### config.mk
export PLATFORM = ihp-sg13g2
export DESIGN_NAME = pll_seq_ctrl
export DESIGN_NICKNAME = d
export VERILOG_FILES = /design/src/rtl/pll_seq_ctrl.sv
export SDC_FILE = /design/constraint.sdc
export NUM_CORES = 1
export LEC_CHECK = 0
export ABC_CLOCK_PERIOD_IN_PS = 1200
export BUFFER_PORTS_ARGS = -buffer_cell sg13g2_buf_4
export CAP_MARGIN = 20
export CORE_UTILIZATION = 50
export DETAILED_ROUTE_END_ITERATION = 10
export PLACE_DENSITY = 0.78
export SLEW_MARGIN = 15
export SYNTH_ARGS = -nofsm -noshare
export SYNTH_HDL_FRONTEND = slang
export SYNTH_SLANG_ARGS = --single-unit
export TNS_END_PERCENT = 1
### constraint.sdc
create_clock -name clk -period 1.2 [get_ports clk]
set_input_delay 0.06 -clock clk [delete_from_list [all_inputs] [get_ports clk]]
set_output_delay 0.06 -clock clk [all_outputs]
set_load 0.005 [all_outputs]
### src/rtl/pll_seq_ctrl.sv
// PLL bring-up sequencer: pulses PLL reset, waits for a stable lock, releases the
// downstream reset, retries on timeout and applies divider reconfiguration requests.
module pll_seq_ctrl #(
    parameter int unsigned RST_CYC    = 27,
    parameter int unsigned LOCK_TMO   = 270000,
    parameter int unsigned STABLE_CYC = 1024,
    parameter int unsigned MAX_RETRY  = 3,
    parameter logic [5:0]  DEF_IDSEL  = 6'd0,
    parameter logic [5:0]  DEF_FBDSEL = 6'd0,
    parameter logic [5:0]  DEF_ODSEL  = 6'd0
) (
    input  logic       clk,
    input  logic       resetn,
    input  logic       pll_lock,
    output logic       pll_reset,
    output logic [5:0] pll_idsel,
    output logic [5:0] pll_fbdsel,
    output logic [5:0] pll_odsel,
    input  logic       cfg_req,
    input  logic [5:0] cfg_idsel,
    input  logic [5:0] cfg_fbdsel,
    input  logic [5:0] cfg_odsel,
    output logic       cfg_ack,
    output logic       sys_rst_n,
    output logic       ready,
    output logic       fail,
    output logic [7:0] lost_cnt
);

    localparam int unsigned MAX_A   = (RST_CYC > LOCK_TMO) ? RST_CYC : LOCK_TMO;
    localparam int unsigned MAX_CYC = (MAX_A > STABLE_CYC) ? MAX_A : STABLE_CYC;
    localparam int unsigned CNT_W   = (MAX_CYC < 1) ? 1 : $clog2(MAX_CYC + 1);
    localparam int unsigned RETRY_W = (MAX_RETRY < 1) ? 1 : $clog2(MAX_RETRY + 1);
    localparam int unsigned LOST_W  = 8;

    localparam logic [CNT_W-1:0]   RST_LAST  = CNT_W'((RST_CYC > 0) ? RST_CYC - 1 : 0);
    localparam logic [CNT_W-1:0]   TMO_LAST  = CNT_W'((LOCK_TMO > 0) ? LOCK_TMO - 1 : 0);
    // The lk=1 cycle seen in WAIT_LOCK counts as the first stable cycle.
    localparam logic [CNT_W-1:0]   STB_LAST  = CNT_W'((STABLE_CYC >= 2) ? STABLE_CYC - 2 : 0);
    localparam logic [RETRY_W-1:0] RETRY_MAX = RETRY_W'(MAX_RETRY);
    localparam logic [LOST_W-1:0]  LOST_SAT  = {LOST_W{1'b1}};

    typedef enum logic [2:0] {
        S_RST       = 3'd0,
        S_WAIT_LOCK = 3'd1,
        S_STABLE    = 3'd2,
        S_RUN       = 3'd3,
        S_FAIL      = 3'd4
    } state_t;

    state_t              r_state;
    state_t              w_nxt_state;
    logic [CNT_W-1:0]    r_cnt;
    logic [CNT_W-1:0]    w_nxt_cnt;
    logic [RETRY_W-1:0]  r_retry;
    logic [RETRY_W-1:0]  w_nxt_retry;
    logic [LOST_W-1:0]   r_lost;
    logic [LOST_W-1:0]   w_nxt_lost;
    logic                w_accept;

    logic                r_lk_meta;
    logic                r_lk;
    logic                r_pll_reset;
    logic                r_sys_rst_n;
    logic                r_ready;
    logic                r_fail;
    logic                r_cfg_ack;
    logic [5:0]          r_idsel;
    logic [5:0]          r_fbdsel;
    logic [5:0]          r_odsel;

    // Two-flop synchronizer for the asynchronous PLL lock
    always_ff @(posedge clk or negedge resetn) begin
        if (!resetn) begin
            r_lk_meta <= 1'b0;
            r_lk      <= 1'b0;
        end else begin
            r_lk_meta <= pll_lock;
            r_lk      <= r_lk_meta;
        end
    end

    always_comb begin
        w_nxt_state = r_state;
        w_nxt_cnt   = r_cnt;
        w_nxt_retry = r_retry;
        w_nxt_lost  = r_lost;
        w_accept    = 1'b0;

        case (r_state)
            S_RST: begin
                if (r_cnt >= RST_LAST) begin
                    w_nxt_state = S_WAIT_LOCK;
                    w_nxt_cnt   = '0;
                end else begin
                    w_nxt_cnt = r_cnt + CNT_W'(1);
                end
            end
            S_WAIT_LOCK: begin
                if (r_lk) begin
                    w_nxt_state = S_STABLE;
                    w_nxt_cnt   = '0;
                end else if (r_cnt >= TMO_LAST) begin
                    w_nxt_cnt = '0;
                    if (r_retry < RETRY_MAX) begin
                        w_nxt_retry = r_retry + RETRY_W'(1);
                        w_nxt_state = S_RST;
                    end else begin
                        w_nxt_state = S_FAIL;
                    end
                end else begin
                    w_nxt_cnt = r_cnt + CNT_W'(1);
                end
            end
            S_STABLE: begin
                if (!r_lk) begin
                    w_nxt_state = S_WAIT_LOCK;
                    w_nxt_cnt   = '0;
                end else if (r_cnt >= STB_LAST) begin
                    w_nxt_state = S_RUN;
                    w_nxt_cnt   = '0;
                    w_nxt_retry = '0;
                end else begin
                    w_nxt_cnt = r_cnt + CNT_W'(1);
                end
            end
            S_RUN: begin
                // A config request and a lock loss in the same cycle are both honoured
                if (cfg_req) begin
                    w_accept    = 1'b1;
                    w_nxt_retry = '0;
                    w_nxt_state = S_RST;
                    w_nxt_cnt   = '0;
                end
                if (!r_lk) begin
                    w_nxt_lost  = (r_lost == LOST_SAT) ? r_lost : r_lost + LOST_W'(1);
                    w_nxt_state = S_RST;
                    w_nxt_cnt   = '0;
                end
            end
            S_FAIL: begin
                if (cfg_req) begin
                    w_accept    = 1'b1;
                    w_nxt_retry = '0;
                    w_nxt_state = S_RST;
                    w_nxt_cnt   = '0;
                end
            end
            default: begin
                w_nxt_state = S_RST;
                w_nxt_cnt   = '0;
            end
        endcase
    end

    always_ff @(posedge clk or negedge resetn) begin
        if (!resetn) begin
            r_state <= S_RST;
            r_cnt   <= '0;
            r_retry <= '0;
            r_lost  <= '0;
        end else begin
            r_state <= w_nxt_state;
            r_cnt   <= w_nxt_cnt;
            r_retry <= w_nxt_retry;
            r_lost  <= w_nxt_lost;
        end
    end

    // Outputs registered from the next state so they line up with the state register
    always_ff @(posedge clk or negedge resetn) begin
        if (!resetn) begin
            r_pll_reset <= 1'b1;
            r_sys_rst_n <= 1'b0;
            r_ready     <= 1'b0;
            r_fail      <= 1'b0;
            r_cfg_ack   <= 1'b0;
            r_idsel     <= DEF_IDSEL;
            r_fbdsel    <= DEF_FBDSEL;
            r_odsel     <= DEF_ODSEL;
        end else begin
            r_pll_reset <= (w_nxt_state == S_RST) || (w_nxt_state == S_FAIL);
            r_sys_rst_n <= (w_nxt_state == S_RUN);
            r_ready     <= (w_nxt_state == S_RUN);
            r_fail      <= (w_nxt_state == S_FAIL);
            r_cfg_ack   <= w_accept;
            if (w_accept) begin
                r_idsel  <= cfg_idsel;
                r_fbdsel <= cfg_fbdsel;
                r_odsel  <= cfg_odsel;
            end
        end
    end

    assign pll_reset  = r_pll_reset;
    assign sys_rst_n  = r_sys_rst_n;
    assign ready      = r_ready;
    assign fail       = r_fail;
    assign cfg_ack    = r_cfg_ack;
    assign lost_cnt   = r_lost;
    assign pll_idsel  = r_idsel;
    assign pll_fbdsel = r_fbdsel;
    assign pll_odsel  = r_odsel;

endmodule

==> flow_summary.yaml, run 1 <==
placed_design:
  gp_congestion: 0.5158
  placed_area_mm2: 0.006080
  hpwl_mm: 6.970
  dpl_worst_slack_ns: -0.1707
  port_buffers: 52
synthesis:
  syn_nets: 279
  synth.area.top_cells: "dfrbpq_1, mux2_1, o21ai_1, a21oi_1, nand2_1"
  syn_area_per_cell_um2: 18.61
  synth.largest_area_cell: "dfrbpq_1"
  synthesis.area_mm2: 0.004783
  syn_inst: 257
  synthDistinctLibCells: 30
  yosysWarnings: 1
  synth-seq-cells: 55
  yosysTopAreaCellShare: 0.5634
  synth-seq-area-share: 0.5634
drt:
  routedWlPerCell_um: 22.50
  wl_metal2_mm: 5.426
  wirelength_mm: 9.111
  viasPerCell: 5.689
  num_vias: 2304
  route.detailed.drc: 0
  first_iter_violations: 212
  first_pass_iters: 4
  antenna_left: 0
  wl_metal3_mm: 3.444
  dr_wl_metal4_um: 240
cts:
  insertion_delay_ns: 0.23
  cts_max_path_buffers: 2
  cts_sinks: 55
  cts_tree: "built"
  clockRootBuffer: "buf_4"
  clkTransAtPathRegs_ns: 0.05
  htreeDepth: 3
  cts_inserted_buffers: 9
finish:
  final_area_mm2: 0.006561
  diodes: 0
  nNetsFinal: 422
  syn_to_final_growth_pct: 37.18
  drive_gt1_frac: 0.2469
  fillers: 414
timing:
  slew_headroom: 0.8912
  hold_viol: 0
  worstMarginPinSlew_ns: 0.2727
  fin_worst_skew_ns: 0.008522
  post-route-min-period_ns: 1.329
  finalWorstSetupSlack_ns: -0.1293
  finalSetupViolations: 24
  finalSetupTns_ns: -1.817
  finalCritPeriodShare: 1.108
  rsz0062_at_grt: "true"
  fmax_mhz: 752.3
  slew_violations: 0
  drv_fanout: 0
worst_setup_path:
  startpoint_type: "register"
  arrival_ns: 1.44
  worst-setup-path-type: "reg -> reg"
  cp_max_fo: 4
  crit_required_ns: 1.31
  cp-end-kind: "register"
power_and_ir_drop:
  p_leak_nw: 215.2
  power_mw: 5.259
  ir_drop_mv: 8.353
  power_density_mw_per_mm2: 801.6
status:
  status: "finished with violations"
  violations: "negative setup slack"
grt:
  first_global_vias: 2323
  grt_usage: 0.07172
  antenna_found_initial: 0
  grt-ovfl-total: 0
  grt_pass1_wl_mm: 14.30
  grt_max_degree: 9
floorplanning:
  num_rows: 25
  die_w_um: 132.8
  io_pins: 53
  initial_core_util: 0.5194
  fp.dieArea_mm2: 0.01764
  taps: 0
  die_h_um: 132.8
  coreArea_mm2: 0.009208
worst_hold_path:
  hp-class: "in -> reg"
job:
  maxCapViolations: 0
==> area by class of cell <==
class | instances | area (µm²) | area share
clock buffer | 15 | 174.2 | 0.02655
clock inverter | 1 | 5.443 | 0.0008296
inverter | 18 | 97.98 | 0.01493
multi-input combinational | 177 | 1974 | 0.3009
sequential | 55 | 2700 | 0.4115
timing repair buffer | 139 | 1609 | 0.2453
==> report_power, final <==
part / total (mW) / switching [mW] / internal [mW]
sequential: 3.19 / 0.141 / 3.05
combinational: 1.35 / 0.559 / 0.791
clock: 0.719 / 0.383 / 0.335
total: 5.26 / 1.08 / 4.18
==> worst paths after layout <==
kind / from / end / slack [ns] / cells after the start
min in group asynchronous: resetn / r_cnt[18] / 0.04 / 1
worst min-delay path: cfg_idsel[5] / pll_idsel[5] / 0.02 / 2
worst min register to register: r_lk_meta / r_lk / 0.19 / 0
worst max-delay path: r_cnt[12] / r_cnt[9] / -0.13 / 8
max in group asynchronous: resetn / lost_cnt[3] / 0.79 / 3
worst max register to register: r_cnt[12] / r_cnt[9] / -0.13 / 8
==> registers in the layout, indices dropped and copies added (netlist names) <==
register,flops
cfg_ack,1
fail,1
lost_cnt,8
pll_fbdsel,6
pll_idsel,6
pll_odsel,6
pll_reset,1
r_cnt,19
r_lk,1
r_lk_meta,1
r_retry,2
r_state,2
ready,1
==> per-stage QoR <==
step,hold WS (ns),cells,util
2_1_floorplan,0.09223,257,-
3_3_place_gp,0.1531,373,0.6603
3_5_place_dp,0.1527,373,0.6603
4_1_cts,0.003017,394,0.6916
5_1_grt,-0.0002192,405,0.7125
6_report,0.01646,405,0.7125
==> cell families (layout without fill, tap and decap cells) <==
logic type,after synthesis,count (layout),synth area share
buffers and inverters,25,173,0.03528
and+or+nand+nor,96,96,0.1863
DFF,55,55,0.5634
xor gates and xnor gates,9,9,0.02731
muxes,19,19,0.07208
AOI/OAI and AO/OA,53,53,0.1157
==> cell usage in the layout (no fill, tap or decap), drive strengths merged <==
cell / count
nand2b: 4
and4: 2
mux2: 19
inv: 19
nand2: 21
buf: 143
nor2: 12
or3: 1
a22oi: 2
dfrbpq: 55
a21o: 10
dlygate4sd3: 11
nand3b: 1
and3: 2
nand3: 14
nor3: 9
or2: 4
nand4: 8
a221oi: 4
a21oi: 19
and2: 2
xor2: 3
xnor2: 6
or4: 1
nor2b: 9
nor4: 6
o21ai: 18
==> worst max-delay path, stage by stage, from the launching register on <==
cell      delay [ns]
dfrbpq_1        0.21
nand4_1         0.19
a221oi_1        0.19
a221oi_1        0.15
buf_2           0.12
a21oi_2         0.07
buf_2           0.10
o21ai_1         0.06
mux2_1          0.13
==> cells in the mapped netlist (all sizes together) <==
master	number
and3	2
nand3b	1
o21ai	18
a21oi	19
buf	7
a221oi	4
xor2	3
or4	1
nor2	12
dfrbpq	55
and4	2
and2	2
xnor2	6
inv	18
or3	1
nor3	9
nor2b	9
nor4	6
a22oi	2
or2	4
nand3	14
nand2	21
nand4	8
mux2	19
a21o	10
nand2b	4
==> repair_timing <==
item	CTS	global route
hold buffers	1	10
setup endpoints to repair	39	50
gates cloned	0	0
resized for setup	14	8
pin swaps	22	8
setup buffers	4	1
hold endpoints to repair	1	10
==> layer usage <==
| metal | track usage | vias to the layer above | share of wire |
|---|---|---|---|
| Metal5 | 0 | - | 0 |
| Metal2 | 0.1973 | 1009 | 0.60 |
| Metal4 | 0.003470 | 0 | 0.026 |
| Metal3 | 0.09891 | 55 | 0.38 |
| Metal1 | - | 1240 | - |
Power figures use the tool's default switching activity.
==> inputs of run 2 (changes only) <==
--- a/config.mk
+++ b/config.mk
@@ -8,9 +8,10 @@
 export ABC_CLOCK_PERIOD_IN_PS = 1200
 export BUFFER_PORTS_ARGS = -buffer_cell sg13g2_buf_4
 export CAP_MARGIN = 20
-export CORE_UTILIZATION = 50
+export CORE_UTILIZATION = 51
+export CTS_BUF_LIST = sg13g2_buf_2
 export DETAILED_ROUTE_END_ITERATION = 10
-export PLACE_DENSITY = 0.78
+export PLACE_DENSITY = 0.79
 export SLEW_MARGIN = 15
 export SYNTH_ARGS = -nofsm -noshare
 export SYNTH_HDL_FRONTEND = slang
==> flow_summary.yaml, run 2 (synthesis results as in run 1) <==
floorplanning:
  initial_core_util: 0.5246
  die_w_um: 131.8
  die_h_um: 131.8
  coreArea_mm2: 0.009117
  num_rows: 25
  fp.dieArea_mm2: 0.01738
  taps: 0
  io_pins: 53
worst_setup_path:
  regToRegEndpoint: "r_cnt[18]"
  cp_max_fo: 4
  arrival_ns: 1.53
  cp-end-kind: "register"
  worst-setup-path-type: "reg -> reg"
  crit_end: "r_cnt[18]"
  timing.rr.start: "r_cnt[13]"
  r2r_slack_ns: -0.18
  startpoint_type: "register"
  critPathLaunch: "r_cnt[13]"
  crit_required_ns: 1.35
  r2r_cells: 8
drt:
  first_iter_violations: 148
  first_pass_iters: 4
  viasPerCell: 5.700
  routedWlPerCell_um: 22.67
  route.detailed.drc: 0
  num_vias: 2377
  wirelength_mm: 9.453
  antenna_left: 0
finish:
  seq_area_mm2: 0.002705
  fillers: 384
  syn_to_final_growth_pct: 40.71
  largest_reg_flops: 19
  layout_commonest_cell: "buf_1"
  final_area_mm2: 0.006730
  final_cell_mix: "buf_1, buf_4, dfrbpq_1, buf_2"
  nNetsFinal: 434
  drive_gt1_frac: 0.2662
  multi_input_area_mm2: 0.001996
  diodes: 0
  top_register: "r_cnt"
placed_design:
  gp_congestion: 0.5147
  port_buffers: 52
  placed_area_mm2: 0.006080
  hpwl_mm: 6.993
cts:
  cts_inserted_buffers: 9
  cts_max_path_buffers: 2
  cts_tree: "built"
  insertion_delay_ns: 0.27
  cts_sinks: 55
  clockRootBuffer: "buf_2"
  htreeDepth: 3
  clkTransAtPathRegs_ns: 0.08
status:
  violations: "negative setup slack"
  status: "finished with violations"
worst_hold_path:
  min_from: "cfg_req"
  hp-class: "in -> reg"
timing:
  finalSetupTns_ns: -2.739
  hold_viol: 0
  post-route-min-period_ns: 1.382
  fmax_mhz: 723.7
  finalCritPeriodShare: 1.151
  slew_violations: 0
  rsz0062_at_grt: "true"
  finalWorstSetupSlack_ns: -0.1817
  finalSetupViolations: 25
  slew_headroom: 0.9119
  worstMarginPinSlew_ns: 0.2210
  fin_worst_skew_ns: 0.01532
  drv_fanout: 0
grt:
  grt_busiest_layer: "Metal2"
  antenna_found_initial: 0
  use_metal2: 0.2207
  grt_pass1_wl_mm: 15.37
  grt_max_degree: 9
  grt_usage: 0.07756
  grt-ovfl-total: 0
  use_metal4: 0.0002711
  first_global_vias: 2469
  metal3_usage: 0.1045
power_and_ir_drop:
  power_density_mw_per_mm2: 774.7
  p_leak_nw: 206.2
  ir_drop_mv: 6.022
job:
  maxCapViolations: 0
-- run 2: changes by cell type in the layout (fill, tap and decap cells not counted), sizes merged --
| cell | change |
|---|---|
| buf | +3 |
| dlygate4sd3 | +9 |
-- run 2: routing by layer --
metal / part of all wire / vias up / routed length, µm
Metal5: 0.00032 / - / 3
Metal2: 0.60 / 1058 / 5685
Metal1: - / 1266 / -
Metal4: 0.023 / 2 / 219
Metal3: 0.38 / 51 / 3545
-- run 2: cell type report --
| class | instances | area share |
|---|---|---|
| sequential | 55 | 0.4020 |
| inverter | 18 | 0.01456 |
| clock inverter | 1 | 0.0008088 |
| timing repair buffer | 151 | 0.2658 |
| multi-input combinational | 177 | 0.2966 |
| clock buffer | 15 | 0.02022 |
-- run 2: how the worst min path moves through the flow --
stage / to / slack (ns) / depth (start not counted)
final: fail / 0.09 / 4
after global routing: fail / 0.06 / 4
after CTS: fail / 0.07 / 4
after detailed placement: r_lk_meta / 0.15 / 1
after global placement: r_lk_meta / 0.15 / 1
after floorplan: r_lk_meta / 0.09 / 0
-- run 2: stage by stage --
| stage | instances | total power [mW] | hold slack, ns | setup WS, ns | utilization |
|---|---|---|---|---|---|
| 2_1_floorplan | 257 | 3.795 | 0.09223 | -0.05766 | - |
| 3_3_place_gp | 374 | 4.460 | 0.1527 | -0.1504 | 0.6669 |
| 3_5_place_dp | 374 | 4.503 | 0.1531 | -0.2200 | 0.6669 |
| 4_1_cts | 416 | 5.190 | 0.07102 | -0.1389 | 0.7323 |
| 5_1_grt | 417 | 5.461 | 0.05727 | -0.2663 | 0.7381 |
| 6_report | 417 | 5.214 | 0.09090 | -0.1817 | 0.7381 |
-- run 2: repair_timing --
item / in CTS / in global routing
hold buffers: 20 / 0
setup buffers: 6 / 1
endpoints found under the setup margin: 44 / 40
gates cloned: 0 / 0
gates resized for setup: 17 / 9
pin swaps: 26 / 12
endpoints found under the hold margin: 20 / 0
-- run 2: worst max-delay path: stages, from the launching register on --
cell      delay (ns)
dfrbpq_2        0.21
nor4_2          0.22
nand2_1         0.09
a221oi_1        0.23
buf_2           0.15
buf_1           0.08
nand3_1         0.10
or2_1           0.14
a21oi_2         0.05
-- run 2: report_power, final --
group / internal, mW / total, mW / switching, mW
logic: 0.836 / 1.42 / 0.582
clock network: 0.247 / 0.630 / 0.383
registers: 3.03 / 3.17 / 0.140
